===== config.mk =====
export PLATFORM = ihp-sg13g2
export DESIGN_NAME = complex_mult_scheduler
export DESIGN_NICKNAME = d
export VERILOG_FILES = /design/src/rtl/complex_mult_scheduler.sv
export SDC_FILE = /design/constraint.sdc
export NUM_CORES = 1
export LEC_CHECK = 0
export BUFFER_PORTS_ARGS = -buffer_cell sg13g2_buf_2
export CAP_MARGIN = 20
export CORE_AREA = 20 20 143 146
export CTS_BUF_LIST = sg13g2_buf_4
export DETAILED_ROUTE_END_ITERATION = 8
export DIE_AREA = 0 0 163 166
export PLACE_DENSITY = 0.84
export SLEW_MARGIN = 40
export SYNTH_ARGS = -nofsm -noshare
export SYNTH_HDL_FRONTEND = slang
export SYNTH_SLANG_ARGS = --single-unit

===== constraint.sdc =====
create_clock -name clk -period 1.9 [get_ports clk]
set_clock_uncertainty 0.15 [all_clocks]
set_input_delay 0.19 -clock clk [delete_from_list [all_inputs] [get_ports clk]]
set_output_delay 0.19 -clock clk [all_outputs]
set_load 0.05 [all_outputs]

===== src/rtl/complex_mult_scheduler.sv =====
`default_nettype none
// ============================================================================
//  complex_mult_scheduler
//  Time-shares one 4x4 multiplier across the four partial products of a
//  complex multiply and accumulates res_re / res_im.
//  Revision: 1.0
// ============================================================================
module complex_mult_scheduler #(
  parameter int ACK_TIMEOUT = 15
) (
  input  logic       clk,
  input  logic       rst,
  input  logic       start,
  input  logic [3:0] ar,
  input  logic [3:0] ai,
  input  logic [3:0] br,
  input  logic [3:0] bi,
  output logic       busy,
  output logic       done,
  output logic       err,
  output logic [9:0] res_re,
  output logic [9:0] res_im,
  output logic [3:0] mul_A,
  output logic [3:0] mul_B,
  output logic       mul_start,
  input  logic [7:0] mul_res,
  input  logic       mul_ready
);

  localparam logic [2:0] S_IDLE  = 3'd0;
  localparam logic [2:0] S_ISSUE = 3'd1;
  localparam logic [2:0] S_ACK   = 3'd2;
  localparam logic [2:0] S_RUN   = 3'd3;
  localparam logic [2:0] S_DONE  = 3'd4;

  localparam int              TW       = (ACK_TIMEOUT < 2) ? 1 : $clog2(ACK_TIMEOUT);
  localparam logic [TW-1:0]   ACK_LAST = TW'(ACK_TIMEOUT - 1);

  logic [2:0]    state;
  logic [1:0]    k;
  logic [3:0]    op_ar, op_ai, op_br, op_bi;
  logic [9:0]    acc_re, acc_im;
  logic [TW-1:0] ack_cnt;
  logic [3:0]    sel_a, sel_b;
  logic [9:0]    prod10;

  assign prod10    = {2'b00, mul_res};
  assign busy      = (state != S_IDLE);
  assign done      = (state == S_DONE);
  assign mul_start = (state == S_ISSUE);

  // Operand pair for the product currently in flight; k only changes at capture.
  always_comb begin
    sel_a = op_ar;
    sel_b = op_br;
    case (k)
      2'd0: begin sel_a = op_ar; sel_b = op_br; end
      2'd1: begin sel_a = op_ai; sel_b = op_bi; end
      2'd2: begin sel_a = op_ar; sel_b = op_bi; end
      default: begin sel_a = op_ai; sel_b = op_br; end
    endcase
  end

  assign mul_A = (state == S_IDLE) ? 4'd0 : sel_a;
  assign mul_B = (state == S_IDLE) ? 4'd0 : sel_b;

  always_ff @(posedge clk or negedge rst) begin
    if (!rst) begin
      state   <= S_IDLE;
      k       <= 2'd0;
      op_ar   <= 4'd0;
      op_ai   <= 4'd0;
      op_br   <= 4'd0;
      op_bi   <= 4'd0;
      acc_re  <= 10'd0;
      acc_im  <= 10'd0;
      ack_cnt <= '0;
      err     <= 1'b0;
      res_re  <= 10'd0;
      res_im  <= 10'd0;
    end else begin
      case (state)
        S_IDLE: begin
          if (start) begin
            op_ar  <= ar;
            op_ai  <= ai;
            op_br  <= br;
            op_bi  <= bi;
            acc_re <= 10'd0;
            acc_im <= 10'd0;
            k      <= 2'd0;
            err    <= 1'b0;
            state  <= S_ISSUE;
          end
        end
        S_ISSUE: begin
          ack_cnt <= '0;
          state   <= S_ACK;
        end
        S_ACK: begin
          // A high ready here is the previous idle level, never a result.
          if (!mul_ready) begin
            state <= S_RUN;
          end else if (ack_cnt == ACK_LAST) begin
            err   <= 1'b1;
            state <= S_DONE;
          end else begin
            ack_cnt <= ack_cnt + 1'b1;
          end
        end
        S_RUN: begin
          if (mul_ready) begin
            case (k)
              2'd0:    acc_re <= acc_re + prod10;
              2'd1:    acc_re <= acc_re - prod10;
              default: acc_im <= acc_im + prod10;
            endcase
            if (k == 2'd3) begin
              state <= S_DONE;
            end else begin
              k     <= k + 2'd1;
              state <= S_ISSUE;
            end
          end
        end
        S_DONE: begin
          if (!err) begin
            res_re <= acc_re;
            res_im <= acc_im;
          end
          state <= S_IDLE;
        end
        default: state <= S_IDLE;
      endcase
    end
  end

endmodule
`default_nettype wire


==> results.sh, run 1 <==
export IMPL_status="finished, violations left"
export IMPL_violations="max-fanout violations"
export IMPL_power_density_mw_per_mm2=682
export IMPL_swShare_pct=34.6
export IMPL_p_leak_nw=433
export IMPL_whs_path_depth=4
export IMPL_min_path_type="input pin to flop"
export IMPL_antenna_found_initial=0
export IMPL_area_delta_synth_final_pct=18.0
export IMPL_nFillCells=779
export IMPL_cts_num_sinks=66
export IMPL_place_congestion=0.547
export IMPL_power_share_clock_pct=11.8
export IMPL_cts_buffer_depth=2
export IMPL_core_area_sq_mm=0.0148
export IMPL_final_nets=629
export IMPL_seqPwrFrac_pct=46.2
export IMPL_maxCapViolCount=0
export IMPL_p_int_mw=3.89
export IMPL_grt_max_degree=17
export IMPL_yosys_top_cells_area="dfrbpq_1, mux2_1, o21ai_1"
export IMPL_htreeDepth=4
export IMPL_yosysWarnings=1
export IMPL_pwr_share_comb_pct=42.1
export IMPL_fp_row_count=32
export IMPL_clk_pin_slew_ns=0.05
export IMPL_ioPinCount=60
export IMPL_hold_violations=0
export IMPL_yosysTopAreaCellShare_pct=43.7
export IMPL_switchingPower_mw=2.06
export IMPL_clk_latency_ns=0.29
export IMPL_synth_most_common_cell="dfrbpq_1"
export IMPL_first_iter_violations=269
export IMPL_drt_wl_total_microns=15100
export IMPL_cts_inserted_buffers=17
export IMPL_cp_arrival_ns=1.89
export IMPL_critical_path_class="flop to flop"
export IMPL_setup_tns_ns=0
export IMPL_synth_distinct_cells=34
export IMPL_ir_worst_vdd_v=0.0134
export IMPL_grt_pass1_wl_microns=23500
export IMPL_drc_errors=0
export IMPL_metal3_usage_pct=11.5
export IMPL_max_slew_worst_pin_slew_ns=0.344
export IMPL_track_usage_pct=7.46
export IMPL_grt_overflow_total=0
export IMPL_grtUsagemetal4_pct=0.362
export IMPL_end_kind="flop"
export IMPL_placedCellCount=553
export IMPL_crit_path_max_fanout=6
export IMPL_setup_violations=0
export IMPL_grt_pass1_vias=3709
export IMPL_whs_ns=0.0834
export IMPL_syn_cell_area_sq_mm=0.00740
export IMPL_via_per_inst=6.21
export IMPL_cp_data_required_time_ns=1.92
export IMPL_cts_root_buffer="buf_4"
export IMPL_syn_area_per_cell_sq_um=15.8
export IMPL_rsz0062_at_grt="yes"
export IMPL_drt_pass1_iter_count=4
export IMPL_start_kind="flop"
export IMPL_synth_flop_cell="dfrbpq_1"
export IMPL_maxSlewViolCount=0
export IMPL_wire_per_inst_microns=24.7
export IMPL_ys_seq_elements=66
export IMPL_portBuffers=59
export IMPL_antenna_cells=0
export IMPL_die_w_microns=163
export IMPL_relSlewSlack_pct=86.3
export IMPL_yosys_area_top_type="dfrbpq_1"
export IMPL_ant_nets=0
export IMPL_instances_no_fill=613
export IMPL_syn_inst=468
export IMPL_r2r_cells=11
export IMPL_drive_gt1_share_pct=16.2
export IMPL_syn_nets=496
export IMPL_yosysSeqAreaShare_pct=43.7
export IMPL_period_needed_ns=1.87
export IMPL_fmax_ghz=0.535
export IMPL_metal2_usage_pct=18.7
export IMPL_tapCellCount=0
export IMPL_cts_tree="built"
export IMPL_final_util_pct=59.0
export IMPL_floorplan_initialDensity_pct=50.0
export IMPL_grt_busiest_layer="Metal2"
export IMPL_drv_fanout=1
export IMPL_dpl_hpwl_microns=11200
export IMPL_min_period_over_period_pct=98.4
export IMPL_dr_total_vias=3808
export IMPL_synth_commonest_cells="dfrbpq_1, nand2_1, o21ai_1, mux2_1, nor2_1"
export IMPL_die_h_microns=166
export IMPL_die_area_sq_mm=0.0271
cell usage in the layout (no fill, tap or decap), drive strengths merged, types with 11 or more instances in the layout:
cell type,n
inv,36
xnor2,16
a21oi,31
dlygate4sd3,19
nor2,33
dfrbpq,66
nand3,14
o21ai,49
a221oi,11
nand2b,15
nand2,49
mux2,36
nor3,14
buf,149
and2,12
repair_timing:
| item | CTS | global route |
|---|---|---|
| gates resized for setup | 0 | 15 |
| setup buffers | 2 | 8 |
| hold endpoints to repair | 22 | 0 |
| hold buffers | 19 | 0 |
| setup endpoints to repair | 3 | 5 |
| pin swaps | 1 | 14 |
sequential cells by signal, summed over array words and instances (netlist names):
register  flops
ack_cnt       4
res_re       10
op_bi         4
err           1
op_ai         4
op_br         4
acc_re       10
res_im       10
state         3
op_ar         4
k             2
acc_im       10
metal layers:
| layer | part of all wire [%] | up-vias | wire length [microns] |
|---|---|---|---|
| Metal5 | 0.013 | - | 2 |
| Metal4 | 5.7 | 2 | 857 |
| Metal3 | 42 | 184 | 6380 |
| Metal2 | 52 | 1676 | 7890 |
| Metal1 | - | 1946 | - |
stage by stage:
stage	worst slack [ns]	total power, mW	cell area, sq um
floorplan	0.0352	4.62	7400
global placement	0.0137	5.05	8000
detailed placement	-0.0817	5.14	8000
CTS	0.0225	5.88	8640
global route	-0.0561	6.26	8740
finish	0.0312	5.96	8740
worst paths after layout:
path,start,to,slack [ns]
min in group asynchronous,rst,ack_cnt[2],0.35
max reg2reg,k[1],acc_re[8],0.03
min,mul_res[0],acc_re[0],0.08
min reg2reg,res_im[5],res_im[5],0.14
max in group asynchronous,rst,acc_im[4],0.72
max,k[1],acc_re[8],0.03
final cells by class:
class | count | area [sq um] | share of cell area (%)
clock buffer | 17 | 247 | 2.82
timing repair buffer | 151 | 1390 | 15.9
sequential | 66 | 3240 | 37.1
inverter | 22 | 120 | 1.37
multi-input combinational | 343 | 3670 | 42.0
clock inverter | 14 | 76.2 | 0.872
power by group through the flow:
stage               Combinational [mW]  Sequential (mW)  Clock, mW
floorplan                         1.83             2.79          0
global placement                  2.30             2.75          0
detailed placement                2.38             2.76          0
CTS                               2.42             2.74      0.719
global route                      2.70             2.79      0.774
finish                            2.51             2.75      0.701
kinds of logic after synthesis:
logic type / Yosys count / share of synthesized area [%]
xor gates and xnor gates: 24 / 4.70
DFF: 66 / 43.7
muxes: 36 / 8.82
AOI/OAI and AO/OA: 107 / 14.6
and+or+nand+nor: 176 / 21.2
buffers and inverters: 59 / 7.06
critical path, cell delays in order, from the launching register on:
cell and delay, ns:
dfrbpq_1 0.18, nand2b_2 0.12, a21o_1 0.12, a22oi_1 0.19, a21o_1 0.17, a22oi_1 0.10
buf_2 0.12, nor4_1 0.17, nor2b_1 0.09, a21oi_1 0.09, nor4_1 0.05, or4_1 0.21
Power figures use the tool's default switching activity.
==> inputs of run 2 (changes only) <==
--- a/config.mk
+++ b/config.mk
@@ -7,11 +7,11 @@
 export LEC_CHECK = 0
 export BUFFER_PORTS_ARGS = -buffer_cell sg13g2_buf_2
 export CAP_MARGIN = 20
-export CORE_AREA = 20 20 143 146
+export CORE_AREA = 20 20 108 197
 export CTS_BUF_LIST = sg13g2_buf_4
 export DETAILED_ROUTE_END_ITERATION = 8
-export DIE_AREA = 0 0 163 166
-export PLACE_DENSITY = 0.84
+export DIE_AREA = 0 0 128 217
+export PLACE_DENSITY = 0.83
 export SLEW_MARGIN = 40
 export SYNTH_ARGS = -nofsm -noshare
 export SYNTH_HDL_FRONTEND = slang
==> results.sh, run 2 (synthesis results as in run 1) <==
export IMPL_min_delay_start="mul_ready"
export IMPL_clk_latency_ns=0.29
export IMPL_maxSlewViolCount=0
export IMPL_min_path_type="input pin to flop"
export IMPL_min_period_over_period_pct=102
export IMPL_pwr_share_comb_pct=43.2
export IMPL_rsz0062_at_grt="yes"
export IMPL_stdcell_area_sq_mm=0.00882
export IMPL_timing_rr_start="k[1]"
export IMPL_tapCellCount=0
export IMPL_grtUsagemetal4_pct=0.737
export IMPL_place_congestion=0.528
export IMPL_critical_path_slowest_cell="dfrbpq_2"
export IMPL_antenna_found_initial=0
export IMPL_metal3WireLength_microns=5220
export IMPL_grt_overflow_total=0
export IMPL_via_per_inst=6.30
export IMPL_crit_chain="nand2b_2, buf_1, buf_1, and3_2, nor2_2, a21o_1, a22oi_1, buf_2, or3_1, and4_1, xnor2_1, a21oi_1, o21ai_1"
export IMPL_grt_max_degree=17
export IMPL_maxCapViolCount=0
export IMPL_grt_pass1_vias=3697
export IMPL_final_nets=631
export IMPL_nFillCells=827
export IMPL_portBuffers=59
export IMPL_area_delta_synth_final_pct=19.1
export IMPL_dp_slack_ns=-0.0997
export IMPL_die_w_microns=128
export IMPL_first_iter_violations=317
export IMPL_grt_pass1_wl_microns=24700
export IMPL_cts_inserted_buffers=17
export IMPL_cts_tree="built"
export IMPL_drive_gt1_share_pct=17.1
export IMPL_wl_metal2_microns=9380
export IMPL_switchingPower_mw=2.11
export IMPL_start_kind="flop"
export IMPL_dpl_cell_area_sq_mm=0.00801
export IMPL_dpl_hpwl_microns=12300
export IMPL_core_area_sq_mm=0.0153
export IMPL_end_kind="flop"
export IMPL_cp_depth=13
export IMPL_layout_common_cells="buf_2, dfrbpq_1, buf_1, nand2_1, o21ai_1"
export IMPL_clk_pin_slew_ns=0.04
export IMPL_violations="max-fanout violations, negative setup slack"
export IMPL_r2r_cells=13
export IMPL_hold_violations=0
export IMPL_drt_pass1_iter_count=4
export IMPL_route_metal4_wl_microns=1330
export IMPL_ant_nets=0
export IMPL_r2r_slack_ns=-0.04
export IMPL_multi_input_area_sq_mm=0.00369
export IMPL_setup_violations=3
export IMPL_cts_buffer_depth=2
export IMPL_cp_arrival_ns=1.95
export IMPL_die_h_microns=217
export IMPL_ff_latch_area_sq_mm=0.00324
export IMPL_htreeDepth=4
export IMPL_power_share_clock_pct=11.5
export IMPL_metal3_usage_pct=9.33
export IMPL_dr_total_vias=3872
export IMPL_metal2_usage_pct=23.9
export IMPL_wire_per_inst_microns=25.9
export IMPL_seqPwrFrac_pct=45.3
export IMPL_fp_row_count=46
export IMPL_relSlewSlack_pct=88.5
export IMPL_drc_errors=0
export IMPL_cp_common_cell="buf_1"
export IMPL_cts_root_buffer="buf_4"
export IMPL_p_int_mw=3.96
export IMPL_power_density_mw_per_mm2=689
export IMPL_fin_ws_ns=-0.0383
export IMPL_critPathLaunch="k[1]"
export IMPL_track_usage_pct=8.10
export IMPL_ioPinCount=60
export IMPL_r2r_end="acc_re[6]"
export IMPL_final_common_cell="buf_2"
export IMPL_worst_path_buf_inv=3
export IMPL_status="finished, violations left"
export IMPL_drv_fanout=1
export IMPL_power_mw=6.08
export IMPL_cp_data_required_time_ns=1.91
export IMPL_crit_end="acc_re[6]"
export IMPL_antenna_cells=0
export IMPL_max_stage_delay_ns=0.20
export IMPL_grt_busiest_layer="Metal2"
export IMPL_critical_path_class="flop to flop"
export IMPL_fmax_ghz=0.516
export IMPL_floorplan_initialDensity_pct=48.5
export IMPL_swShare_pct=34.8
export IMPL_max_slew_worst_pin_slew_ns=0.289
export IMPL_crit_path_max_fanout=5
export IMPL_ir_worst_vdd_v=0.00703
export IMPL_period_needed_ns=1.94
export IMPL_p_leak_nw=456
export IMPL_drt_wl_total_microns=15900
export IMPL_cts_num_sinks=66
export IMPL_die_area_sq_mm=0.0278
export IMPL_final_util_pct=57.7
export IMPL_cpLargestDelayFamily="simple AND/OR/NAND/NOR gates"
## run 2: cell types whose count changed in the layout (fill, tap and decap cells not counted), moves of 2 or more
cell and delta:
buf_2 +3, nor4_1 -2, nor4_2 +2, buf_1 -4, buf_8 +2
## run 2: worst reg2reg max path, delay by kind of cell (launching register included)
| family | cells | stage delay (ns) |
|---|---|---|
| AOI/OAI and AO/OA | 4 | 0.49 |
| xor gates and xnor gates | 1 | 0.10 |
| buffers and inverters | 3 | 0.31 |
| DFF | 1 | 0.20 |
| and+or+nand+nor | 5 | 0.56 |
## run 2: cell type report
type	instances	share of cell area (%)
multi-input cells	343	41.8
flip-flops and latches	66	36.7
repair buffers	153	16.5
clock buffers	17	2.80
inverters	22	1.36
clock inverters	14	0.864
## run 2: metrics by stage
step / hold WS, ns / std cells / setup TNS (ns)
finish: 0.0352 / 615 / -0.0895
global route: 0.0142 / 615 / -0.710
CTS: 0.0131 / 610 / 0
detailed placement: 0.127 / 554 / -0.302
global placement: 0.121 / 554 / 0
floorplan: 0.133 / 468 / 0
## run 2: what timing repair did
action	CTS	global route
pin swaps	6	13
endpoints found under the hold margin	22	0
hold buffers	20	0
gates resized for setup	5	10
setup buffers	5	5
setup endpoints to repair	5	10
## run 2: worst min path at each step
stage | end | slack, ns | cells after the start
CTS | state[1] | 0.01 | 4
floorplan | acc_im[6] | 0.13 | 1
global placement | res_im[6] | 0.12 | 2
global route | state[1] | 0.01 | 4
detailed placement | res_im[6] | 0.13 | 2
finish | state[1] | 0.04 | 4
## run 2: routing by layer
layer   share of wire (%)  vias to the layer above
Metal1                  -                     1950
Metal2                 59                     1736
Metal3                 33                      184
Metal4                8.3                        2
Metal5                  0                        -
## run 2: power by group through the flow
stage / clock [mW] / combinational [mW] / sequential [mW]
finish: 0.697 / 2.63 / 2.75
detailed placement: 0 / 2.42 / 2.78
floorplan: 0 / 1.83 / 2.79
global route: 0.765 / 2.85 / 2.79
global placement: 0 / 2.35 / 2.76
CTS: 0.710 / 2.51 / 2.76
